<file path="config.mk">
export PLATFORM = asap7
export DESIGN_NAME = ad7606_emu
export DESIGN_NICKNAME = d
export VERILOG_FILES = /design/src/rtl/ad7606_emu.sv
export SDC_FILE = /design/constraint.sdc
export NUM_CORES = 1
export LEC_CHECK = 0
export ABC_AREA = 1
export BUFFER_PORTS_ARGS = -buffer_cell BUFx2_ASAP7_75t_R
export CAP_MARGIN = 20
export CORE_MARGIN = 1
export CORE_UTILIZATION = 35
export CORNER = WC
export DETAILED_ROUTE_END_ITERATION = 6
export SETUP_SLACK_MARGIN = 50.0
export SLEW_MARGIN = 20
export SYNTH_ARGS = -nofsm -noshare
export SYNTH_HDL_FRONTEND = slang
export SYNTH_SLANG_ARGS = --single-unit
</file>
<file path="constraint.sdc">
# times in ps, capacitances in fF
create_clock -name clk -period 660 [get_ports clk]
set_input_delay 66 -clock clk [delete_from_list [all_inputs] [get_ports clk]]
set_output_delay 66 -clock clk [all_outputs]
set_load 1 [all_outputs]
</file>
<file path="src/rtl/ad7606_emu.sv">
// Device-side stand-in for the AD7606 parallel interface: CONVST -> BUSY of
// oversampling-scaled length, then eight latched channel words read out on CS/RD strobes.
module ad7606_emu #(
    parameter int CONV_CYCLES = 200,
    parameter int CNT_W       = 16
) (
    input  logic         clk,
    input  logic         rst_n,
    input  logic         cvtA,
    input  logic         cvtB,
    input  logic         cs,
    input  logic         rd,
    input  logic         range,
    input  logic         phy_rst,
    input  logic [2:0]   os,
    input  logic [127:0] sample_in,
    output logic         busy,
    output logic         fdata,
    output logic [15:0]  data_out,
    output logic         rd_err
);

    // state | meaning
    // IDLE  | no conversion since reset; reads ignored
    // CONV  | conversion running, BUSY high; reads flagged as errors
    // READ  | results latched; each RD fall returns the next channel
    typedef enum logic [1:0] {
        IDLE = 2'd0,
        CONV = 2'd1,
        READ = 2'd2
    } state_t;

    state_t           state, state_nxt;
    logic [2:0]       ch_ptr, ch_ptr_nxt;
    logic [CNT_W-1:0] cnt, cnt_nxt;
    logic [15:0]      shadow     [8];
    logic [15:0]      shadow_nxt [8];
    logic             range_lat, range_lat_nxt;
    logic             busy_nxt, fdata_nxt, rd_err_nxt;
    logic [15:0]      data_nxt;
    logic             cvt_q, rd_q;
    logic             cvt_both, start, rd_fall;
    logic [2:0]       os_eff;
    logic [15:0]      ch_word;

    assign cvt_both = cvtA & cvtB;
    assign start    = cvt_both & ~cvt_q;
    assign rd_fall  = ~rd & rd_q & ~cs;
    assign os_eff   = (os == 3'd7) ? 3'd0 : os;

    always_comb begin
        state_nxt     = state;
        ch_ptr_nxt    = ch_ptr;
        cnt_nxt       = cnt;
        range_lat_nxt = range_lat;
        busy_nxt      = busy;
        fdata_nxt     = fdata;
        data_nxt      = data_out;
        rd_err_nxt    = 1'b0;
        ch_word       = '0;
        for (int i = 0; i < 8; i++) begin
            shadow_nxt[i] = shadow[i];
        end

        if (phy_rst) begin
            state_nxt     = IDLE;
            ch_ptr_nxt    = '0;
            cnt_nxt       = '0;
            range_lat_nxt = 1'b0;
            busy_nxt      = 1'b0;
            fdata_nxt     = 1'b0;
            data_nxt      = '0;
            for (int i = 0; i < 8; i++) begin
                shadow_nxt[i] = '0;
            end
        end else if (start && state != CONV) begin
            // a start in READ also beats a coincident read strobe
            state_nxt     = CONV;
            cnt_nxt       = (CNT_W'(CONV_CYCLES) << os_eff) - CNT_W'(1);
            range_lat_nxt = range;
            ch_ptr_nxt    = '0;
            fdata_nxt     = 1'b0;
            busy_nxt      = 1'b1;
        end else begin
            case (state)
                CONV: begin
                    if (rd_fall) begin
                        rd_err_nxt = 1'b1;
                    end
                    if (cnt == '0) begin
                        busy_nxt  = 1'b0;
                        state_nxt = READ;
                        for (int i = 0; i < 8; i++) begin
                            ch_word       = sample_in[i*16 +: 16];
                            shadow_nxt[i] = range_lat ? {ch_word[15], ch_word[15:1]} : ch_word;
                        end
                    end else begin
                        cnt_nxt = cnt - CNT_W'(1);
                    end
                end
                READ: begin
                    if (rd_fall) begin
                        data_nxt   = shadow[ch_ptr];
                        fdata_nxt  = (ch_ptr == 3'd0);
                        ch_ptr_nxt = ch_ptr + 3'd1;
                    end
                end
                default: begin
                end
            endcase
        end
    end

    always_ff @(posedge clk or negedge rst_n) begin
        if (!rst_n) begin
            state     <= IDLE;
            ch_ptr    <= '0;
            cnt       <= '0;
            range_lat <= 1'b0;
            busy      <= 1'b0;
            fdata     <= 1'b0;
            data_out  <= '0;
            rd_err    <= 1'b0;
            cvt_q     <= 1'b0;
            rd_q      <= 1'b0;
            for (int i = 0; i < 8; i++) begin
                shadow[i] <= '0;
            end
        end else begin
            state     <= state_nxt;
            ch_ptr    <= ch_ptr_nxt;
            cnt       <= cnt_nxt;
            range_lat <= range_lat_nxt;
            busy      <= busy_nxt;
            fdata     <= fdata_nxt;
            data_out  <= data_nxt;
            rd_err    <= phy_rst ? 1'b0 : rd_err_nxt;
            cvt_q     <= phy_rst ? 1'b0 : cvt_both;
            rd_q      <= phy_rst ? 1'b0 : rd;
            for (int i = 0; i < 8; i++) begin
                shadow[i] <= shadow_nxt[i];
            end
        end
    end

endmodule

</file>
==> summary.txt, run 1 <==
Clk pin slew, worst setup/hold paths = 21 ps
unrepaired setup endpoints after global routing = no
CP Max Fanout = 46
Critical Path Source = cnt[8]$_DFFE_PN0P_
largest family of logic cells by synthesized area = compound AO/OA/AOI/OAI gates
most numerous cell on the critical path = NAND2x1
via/cell ratio = 6.59
compound-cell area share of the yosys netlist = 28.8%
Routed Antenna Nets = 0
hold path cells = 4
CP Launch Type = flop
number of synthesized register bits = 170
Tmin final = 550 ps
clock root buffer = BUFx8
ant diodes = 0
Async SR Flop Fraction = 100%
Commonest cells post-synth = 256 x AO21x1, 240 x INVx1, 173 x NAND2x1
sequential element share of the synthesized area = 38.7%
hold path startpoint = sample_in[21]
synth warn = 1
starting density of the core = 35.4%
register share of total power = 27.4%
result of the run = finished, final reports clean
maxcap violations = 0
Primary FF master, synth = DFFASRHQNx1
max frequency = 1820 MHz
share of layout cells above drive strength 1 = 16.9%
Final #Nets = 1,806
first-iteration detailed-routing DRC count = 192
worst r2r dst = shadow[9]$_DFFE_PN0P_
setup_tns = 0 ps
Final setup viols = 0
Post-Synthesis Mean Instance Area = 0.123 µm²
synthesized area = 166 µm²
hold endpoint = shadow[100]$_DFFE_PN0P_
VDD IR max = 1840 µV
core footprint = 470 µm²
FP Rows = 80
global-route wire length before repair = 6040 µm
Num CTS Buffers = 17
Synth top area share = 38.7%
Multi-input gate area = 83.3 µm²
HP Class = input port to flop
area leader, netlist = DFFASRHQNx1
CP Capture Type = flop
largest net degree at the start of global routing = 81
Worst-Skew Late Latency = 117 ps
die extent in x = 23.8 µm
Worst R2R Setup Slack = 110 ps
CP Class = flop to flop
clk buf depth = 2
die span in y = 23.8 µm
final WL = 3940 µm
top post-synthesis cells by area = DFFASRHQNx1 39%, AO21x1 13%, OAI21x1 10%, NAND2x1 9.1%, NOR2x1 8.4%
cell with the most instances after synthesis = AO21x1
Max-Slew Margin vs Limit = 21.9%
Reg2Reg Depth = 8
# IOs = 158
HPWL Detailed = 2880 µm
Total Routing Usage GR = 8.45%
Simple-Gate Fraction of Synth Area = 20.5%
Worst-Margin Slew = 250 ps
area grow syn2layout = 17.5%
Cell variety after synth = 32
Clock Power Share = 45.8%
Post-route DRC = 0
leakage power = 2190 nW
vias = 12,100
final period utilization = 83.3%
Slowest cell on crit path = DFFASRHQNx1
critical path cell sequence = NAND2x2 -> NOR2x1 -> NAND2x1 -> NOR3x1 -> NAND2x1 -> OR2x6 -> BUFx5 -> OAI21x1
# clock sinks = 170
router iterations before antenna repair = 4
H-tree depth = 4
Die ar. = 567 µm²
Final Core Density = 41.6%
Fin. Hold Viols = 0
vias in the first global route = 11,400
global placer's final weighted congestion = 0.569
wire length per cell = 2.14 µm
post-synthesis xor/xnor area fraction = 0.771%
Crit path largest cell delay = 122 ps
adder-cell share of the synthesized area = 0%
sw power = 0.213 mW
worst r2r src = cnt[8]$_DFFE_PN0P_
PortBufs = 157
Clock Skew = 9.77 ps
Synth Instances = 1,353
cell internal pwr = 0.380 mW
Comb pwr share = 26.8%
fill count = 2,461
global route overflow = 0
pwr/cell area = 3050 mW/mm²
CTS tree = done
max-slew violation count = 0
critical path arrival = 650 ps
FF+latch area = 64.4 µm²
WP data required = 760 ps
Sw Ratio = 35.8%
==> power by group through the flow <==
stage | combinational [mW] | clock (mW) | sequential, mW
after floorplan | 0.129 | 0 | 0.164
after global placement | 0.156 | 0 | 0.166
after detailed placement | 0.157 | 0 | 0.166
after CTS | 0.159 | 0.276 | 0.163
after global routing | 0.169 | 0.284 | 0.164
final | 0.159 | 0.273 | 0.163
==> cells in the final DEF (no fill, tap or decap), types with 6 or more instances in the layout <==
cell         count
NAND3x1          6
BUFx5            6
AND2x2          11
XOR2x2           7
NOR3x1           6
OAI21x1        145
INVx1          236
AND3x1           6
TIEHIx1        170
BUFx16f         18
NAND2x1        173
OAI22x1         17
BUFx2          192
AOI21x1         45
AO21x1         256
DFFASRHQNx1    170
BUFx3            7
NOR2x1         159
==> kinds of logic after synthesis <==
kind of cell / count (synthesis)
simple gates: 374
compound gates: 471
flops: 170
xor+xnor: 8
other cells: 1
buf+inv: 329
==> registers in the layout, summed over array words and instances (netlist names) <==
signal and cells:
ch_ptr 3, cnt 16, cvt_q 1, data_out 16
fdata 1, range_lat 1, rd_err 1, rd_q 1
shadow 128, state 2
==> final cells by class <==
cell class / count / share of cell area (%)
clock buffer: 23 / 3.24
clock inverter: 9 / 0.686
inverter: 242 / 5.51
multi-input combinational: 853 / 42.6
sequential: 170 / 33.0
tap: 160 / 2.39
tie: 170 / 3.80
timing repair buffer: 213 / 8.78
==> per-stage QoR <==
step,instances,hold WS (ps),instance area (µm²),setup slack (ps),power [mW]
floorplan,1522,37.8,174,199,0.293
global placement,1777,83.3,185,129,0.322
detailed placement,1777,83.4,185,123,0.323
CTS,1835,0.0734,194,115,0.598
global route,1840,2.14,195,93.6,0.616
finish,1840,3.93,195,110,0.595
==> layer usage <==
metal  routed length [µm]  vias up  track usage [%]
M7                      0        -                0
M6                      0        0                0
M5                    124        0             2.02
M4                    307      108             2.49
M3                   1900      569             16.7
M2                   1600     6741             20.2
M1                      -     4712                -
==> worst max path at each step <==
stage | end | slack, ps
2_1_floorplan | shadow[50]$_DFFE_PN0P_ | 199
3_3_place_gp | shadow[19]$_DFFE_PN0P_ | 129
3_5_place_dp | shadow[9]$_DFFE_PN0P_ | 123
4_1_cts | shadow[9]$_DFFE_PN0P_ | 115
5_1_grt | shadow[9]$_DFFE_PN0P_ | 94
6_report | shadow[9]$_DFFE_PN0P_ | 110
==> what timing repair did <==
item                                   CTS  global route
hold buffers                            26             1
gates resized for setup                  0             0
endpoints found under the hold margin   96             1
setup buffers                            0             0
==> critical path, delay by kind of cell, from the launching register on <==
family	cells	cell delay, ps
and+or+nand+nor	6	284
AOI/OAI and AO/OA	1	23
DFF	1	122
buffers and inverters	1	88
(Power assumes the default switching activity.)
==> run 2, diff against run 1 <==
clock period = 445 ps   (was 660 ps; I/O delays follow)
==> run 2 against run 1 <==
Net effect: sequential share of layout area fell by 4.1 points; hold slack better by 1.5 ps; critical path depth rose by 1; critical endpoint is now shadow[28]$_DFFE_PN0P_; largest cell class unchanged.
==> summary.txt, run 2 (synthesized netlist as in run 1, its figures left out) <==
CTS tree = done
final instance area = 223 µm² (+14%)
placed inst area = 190 µm² (+2.7%)
die span in y = 23.8 µm (unchanged)
setup_tns = 0 ps (unchanged)
max frequency = 2260 MHz (+24%)
maxcap violations = 0 (unchanged)
max reg flops = 128 (unchanged)
CP Class = flop to flop
# IOs = 158 (unchanged)
Top Registers = shadow x128, cnt x16, data_out x16
non-filler cells in the finished layout = 2,082 (+13%)
worst path bufs/invs = 2 (+1)
clock root buffer = BUFx8
Final #Nets = 2,049 (+13%)
wire length per cell = 2.11 µm (-1.6%)
# clock sinks = 170 (unchanged)
sw power = 0.344 mW (+61%)
clk buf depth = 2 (unchanged)
Worst-Margin Slew = 182 ps (-67.7 ps)
Final Core Density = 47.4% (+5.9 points)
share of layout cells above drive strength 1 = 30.2% (+13 points)
Worst-Skew Late Latency = 117 ps (about the same)
FP Rows = 80 (unchanged)
Sw Ratio = 35.8% (about the same)
Comb pwr share = 33.4% (+6.6 points)
core footprint = 470 µm² (unchanged)
VDD IR max = 3050 µV (+66%)
CP Capture Type = flop
Clock Skew = 9.43 ps (-0.337 ps)
hold path cells = 4 (unchanged)
CP Launch Type = flop
highest-count cells in the layout ignoring fill and taps = 368 x BUFx2, 255 x AO21x1, 235 x INVx1
CP Max Fanout = 15 (-67%)
Fin. Hold Viols = 0 (unchanged)
WP data required = 525 ps (-235 ps)
via/cell ratio = 6.45 (-2.2%)
global placer's final weighted congestion = 0.553 (-2.7%)
register share of total power = 24.6% (-2.8 points)
Top reg by flops = shadow
Num CTS Buffers = 17 (unchanged)
Post-route DRC = 0 (unchanged)
die extent in x = 23.8 µm (unchanged)
placed cells = 1,826 (+2.8%)
commonest non-fill, non-tap cell in the layout = BUFx2
router iterations before antenna repair = 4 (unchanged)
starting density of the core = 35.4% (unchanged)
Routed Antenna Nets = 0 (unchanged)
unrepaired setup endpoints after global routing = yes
Clock Power Share = 42.0% (-3.8 points)
global route overflow = 0 (unchanged)
first-iteration detailed-routing DRC count = 205 (+6.8%)
global-route wire length before repair = 6430 µm (+6.3%)
PortBufs = 157 (unchanged)
ant diodes = 0 (unchanged)
pwr/cell area = 4300 mW/mm² (+41%)
Max-Slew Margin vs Limit = 43.0% (+21 points)
most numerous cell on the critical path = NAND2x1
Slowest cell on crit path = DFFASRHQNx1
critical path arrival = 522 ps (-128 ps)
Total Routing Usage GR = 8.98% (+0.53 points)
Final setup viols = 0 (unchanged)
critical path depth = 9 (+1)
HP Class = input port to flop
critical path cell sequence = NAND2x2 -> NOR2x1 -> NAND2x1 -> NOR3x1 -> AOI21x1 -> BUFx6f -> BUFx12f -> NAND2x1 -> OAI21x1
Tmin final = 442 ps (-108 ps)
area grow syn2layout = 34.0%
fill count = 2,480 (+0.77%)
Die ar. = 567 µm² (unchanged)
Crit path largest cell delay = 107 ps (-14 ps)
largest net degree at the start of global routing = 69 (-15%)
final WL = 4380 µm (+11%)
cell internal pwr = 0.613 mW (+61%)
leakage power = 2710 nW (+24%)
final period utilization = 99.4% (+16 points)
vias in the first global route = 12,200 (+6.9%)
vias = 13,400 (+11%)
max-slew violation count = 0 (unchanged)
Reg2Reg Depth = 9 (+1)
H-tree depth = 4 (unchanged)
kind of cell adding the most delay to the critical path = simple AND/OR/NAND/NOR gates
Clk pin slew, worst setup/hold paths = 21 ps (about the same)
result of the run = finished, final reports clean
HPWL Detailed = 2970 µm (+2.8%)
run 2: per-layer routing:
| layer | wire length, µm | share of wire, % | global-route usage, % | vias up |
|---|---|---|---|---|
| M1 | - | - | - | 5199 |
| M2 | 1730 | 39 | 22.1 | 7365 |
| M3 | 2150 | 49 | 17.7 | 745 |
| M4 | 381 | 8.7 | 2.18 | 113 |
| M5 | 125 | 2.9 | 1.98 | 0 |
| M6 | 0 | 0 | 0 | 0 |
| M7 | 0 | 0 | 0 | - |
run 2: metrics by stage:
| stage | power [mW] | setup slack, ps | hold WS (ps) |
|---|---|---|---|
| global placement | 0.498 | 5.40 | 74.9 |
| finish | 0.960 | 2.73 | 5.43 |
| global route | 0.993 | -9.54 | 1.69 |
| detailed placement | 0.499 | -0.437 | 74.6 |
| floorplan | 0.435 | -6.52 | 16.3 |
| CTS | 0.938 | 7.07 | 0.412 |
run 2: layout make-up:
class | instances | area, µm² | area share (%)
inverters | 242 | 10.8 | 4.86
clock inverters | 9 | 1.36 | 0.608
repair inverters | 4 | 0.467 | 0.209
tie cells | 170 | 7.44 | 3.33
clock buffers | 22 | 6.24 | 2.80
well taps | 160 | 4.67 | 2.09
multi-input cells | 856 | 86.9 | 38.9
repair buffers | 449 | 40.7 | 18.3
flip-flops and latches | 170 | 64.4 | 28.9
run 2: worst paths after layout:
| kind | start | end | slack, ps |
|---|---|---|---|
| setup / recovery | cnt[8]$_DFFE_PN0P_ | shadow[28]$_DFFE_PN0P_ | 3 |
| hold / removal | cvtB | cvt_q$_DFF_PN0_ | 5 |
| setup reg to reg | cnt[8]$_DFFE_PN0P_ | shadow[28]$_DFFE_PN0P_ | 3 |
| hold reg to reg | data_out[5]$_DFFE_PN0P_ | data_out[5]$_DFFE_PN0P_ | 86 |
| max in group asynchronous | rst_n | shadow[81]$_DFFE_PN0P_ | 343 |
| min in group asynchronous | rst_n | cnt[15]$_DFFE_PN0P_ | 15 |
run 2: repair_timing:
item	4_1_cts	5_1_grt
cloned	4	16
setup buffers	16	20
pin swaps	7	30
hold buffers	169	0
hold endpoints to repair	200	0
endpoints found under the setup margin	156	162
run 2: power by group through the flow:
stage	Sequential (mW)	Clock, mW	Combinational, mW
floorplan	0.243	0	0.192
global placement	0.240	0	0.258
detailed placement	0.240	0	0.258
CTS	0.236	0.406	0.296
global route	0.236	0.419	0.337
finish	0.236	0.404	0.321
run 2: worst register-to-register path: stages (launching register included):
cell         delay, ps
DFFASRHQNx1        107
NAND2x2             28
NOR2x1              26
NAND2x1             32
NOR3x1              30
AOI21x1             42
BUFx6f              53
BUFx12f             46
NAND2x1             28
OAI21x1             14
==> run 3, diff against run 2 <==
ABC_AREA = not set   (was 1)
==> run 3 against run 2 <==
Net effect: global-route usage shrank 0.25 points; via count down 5.8%; highest routed layer unchanged; utilization shrank 1.5 points.
==> summary.txt, run 3 <==
result of the run = finished, final reports clean
Top reg by flops = shadow
global-route wire length before repair = 6000 µm (-6.6%)
Primary FF master, synth = DFFASRHQNx1
PortBufs = 157 (unchanged)
M3 WL = 1910 µm (-11%)
unrepaired setup endpoints after global routing = yes
clock root buffer = BUFx8
highest-count cells in the layout ignoring fill and taps = 391 x BUFx2, 221 x INVx1, 193 x NAND2x1
hold path cells = 5 (+1)
max-slew violation count = 0 (unchanged)
HP Class = input port to flop
Top Registers = shadow x128, cnt x16, data_out x16
global route overflow = 0 (unchanged)
CP Launch Type = flop
Max-Slew Margin vs Limit = 34.6% (-8.4 points)
via/cell ratio = 6.76 (+4.9%)
core footprint = 448 µm² (-4.7%)
starting density of the core = 35.6% (+0.16 points)
cell with the most instances after synthesis = INVx1
WP data required = 521 ps (-4 ps)
Commonest cells post-synth = 222 x INVx1, 195 x NAND2x1, 170 x DFFASRHQNx1
hold endpoint = shadow[107]$_DFFE_PN0P_
share of layout cells above drive strength 1 = 41.6% (+11 points)
Tmin final = 429 ps (-13.2 ps)
Reg2Reg Depth = 7 (-2)
Worst-Margin Slew = 209 ps (+26.9 ps)
first-iteration detailed-routing DRC count = 348 (+70%)
Die ar. = 545 µm² (-3.9%)
die span in y = 23.3 µm (-2.0%)
synthesized area = 159 µm² (-4.2%)
VDD IR max = 3280 µV (+7.4%)
ant diodes = 0 (unchanged)
Post-route DRC = 0 (unchanged)
Final Power = 0.922 mW (-4.0%)
Total Routing Usage GR = 8.73% (-0.25 points)
Synth Instances = 1,181 (-13%)
Num CTS Buffers = 17 (unchanged)
wire length per cell = 2.14 µm (+1.4%)
synth warn = 1 (unchanged)
worst r2r src = cnt[0]$_DFFE_PN0P_
area grow syn2layout = 29.3%
Clk pin slew, worst setup/hold paths = 21 ps (about the same)
hold path startpoint = sample_in[27]
Clock Skew = 10.6 ps (+1.20 ps)
area leader, netlist = DFFASRHQNx1
Synth top area share = 40.4% (+1.7 points)
pwr/cell area = 4480 mW/mm² (+4.0%)
largest net degree at the start of global routing = 70 (+1.4%)
Async SR Flop Fraction = 100% (unchanged)
max reg flops = 128 (unchanged)
HPWL Detailed = 2900 µm (-2.1%)
leakage power = 2340 nW (-14%)
router iterations before antenna repair = 4 (unchanged)
CP Class = flop to flop
Routed Antenna Nets = 0 (unchanged)
DRT M2 WL = 1600 µm (-7.5%)
fill count = 2,358 (-4.9%)
Final #Nets = 1,841 (-10%)
final WL = 3990 µm (-8.9%)
vias = 12,600 (-5.8%)
DP Worst Slack = -20.7 ps (-20.3 ps)
# IOs = 158 (unchanged)
top post-synthesis cells by area = DFFASRHQNx1 40%, OAI22x1 12%, NAND2x1 11%, OA21x2 8.7%, INVx1 6.1%
Cell variety after synth = 36 (+13%)
clk buf depth = 2 (unchanged)
vias in the first global route = 11,500 (-5.7%)
final period utilization = 96.4% (-3.0 points)
global placer's final weighted congestion = 0.589 (+6.4%)
Final setup viols = 0 (unchanged)
final worst slack = 16.0 ps (+13.2 ps)
CP Max Fanout = 16 (+1)
Final Core Density = 46.0% (-1.5 points)
maxcap violations = 0 (unchanged)
sequential element share of the synthesized area = 40.4% (+1.7 points)
critical path arrival = 505 ps (-17 ps)
FP Rows = 78 (-2.5%)
DR WL M4 = 379 µm (-0.52%)
max frequency = 2330 MHz (+3.1%)
die extent in x = 23.3 µm (-2.0%)
number of synthesized register bits = 170 (unchanged)
Worst R2R Setup Slack = 16 ps (+13 ps)
CP Capture Type = flop
Post-Synthesis Mean Instance Area = 0.135 µm² (+9.7%)
CTS tree = done
# clock sinks = 170 (unchanged)
Worst-Skew Late Latency = 116 ps (about the same)
H-tree depth = 4 (unchanged)
commonest non-fill, non-tap cell in the layout = BUFx2
worst r2r dst = shadow[15]$_DFFE_PN0P_
Fin. Hold Viols = 0 (unchanged)
-- run 3: worst max-delay path by stage --
stage	slack [ps]	start	depth (start not counted)	to
detailed placement	-21	cnt[7]$_DFFE_PN0P_	6	shadow[122]$_DFFE_PN0P_
global route	9	cnt[0]$_DFFE_PN0P_	7	shadow[15]$_DFFE_PN0P_
finish	16	cnt[0]$_DFFE_PN0P_	7	shadow[15]$_DFFE_PN0P_
floorplan	9	cnt[7]$_DFFE_PN0P_	8	shadow[112]$_DFFE_PN0P_
CTS	24	cnt[4]$_DFFE_PN0P_	6	shadow[60]$_DFFE_PN0P_
global placement	-16	cnt[9]$_DFFE_PN0P_	6	shadow[107]$_DFFE_PN0P_
-- run 3: cell families (layout without fill, tap and decap cells) --
group | after synthesis | after routing | share of synthesized area (%)
AO/OA/AOI/OAI | 384 | 386 | 29.4
flip-flops | 170 | 170 | 40.4
XOR/XNOR | 8 | 8 | 0.805
AND/OR/NAND/NOR | 285 | 286 | 16.1
other | 1 | 170 | 0.0275
buffers and inverters | 333 | 694 | 13.3
-- run 3: stage by stage --
step	area (µm²)	TNS (ps)	instances	hold slack [ps]
CTS	203	0	1854	2.62
global route	206	0	1870	2.74
floorplan	168	0	1350	16.3
detailed placement	178	-2124	1622	75.2
global placement	178	-1630	1622	74.9
finish	206	0	1870	5.99
-- run 3: report_power, final --
part / internal (mW) / switching (mW)
logic: 0.144 / 0.146
registers: 0.226 / 0.0127
clock network: 0.233 / 0.158
total: 0.603 / 0.316
-- run 3: layer usage --
layer  track usage [%]  vias to the layer above  share of wire [%]
M7                   0                        -                  0
M6                   0                        0                  0
M5                1.89                        0                2.5
M4                2.57                       95                9.5
M3                16.9                      636                 48
M2                21.4                     7089                 40
M1                   -                     4828                  -
-- run 3: cell type report --
class / instances / area, µm² / share of cell area [%]
Inverter: 222 / 9.72 / 4.72
Timing Repair Buffer: 441 / 37.7 / 18.3
Tap cell: 156 / 4.55 / 2.21
Multi-Input combinational cell: 680 / 75.0 / 36.4
Clock buffer: 21 / 5.93 / 2.88
Sequential cell: 170 / 64.4 / 31.3
Clock inverter: 10 / 1.22 / 0.595
Tie cell: 170 / 7.44 / 3.61
-- run 3: timing repair --
action,4_1_cts,5_1_grt
setup endpoints to repair,144,161
setup buffers,7,9
endpoints found under the hold margin,205,0
hold buffers,191,0
pin swaps,3,20
cloned,3,7
-- run 3: worst max-delay path, cell delays in order, from the launching register on --
cell and delay [ps]:
DFFASRHQNx1 96, AND5x2 70, AND3x1 44, AND3x4 45
NAND2x2 22, BUFx6f 46, BUFx12f 40, OAI22x1 24
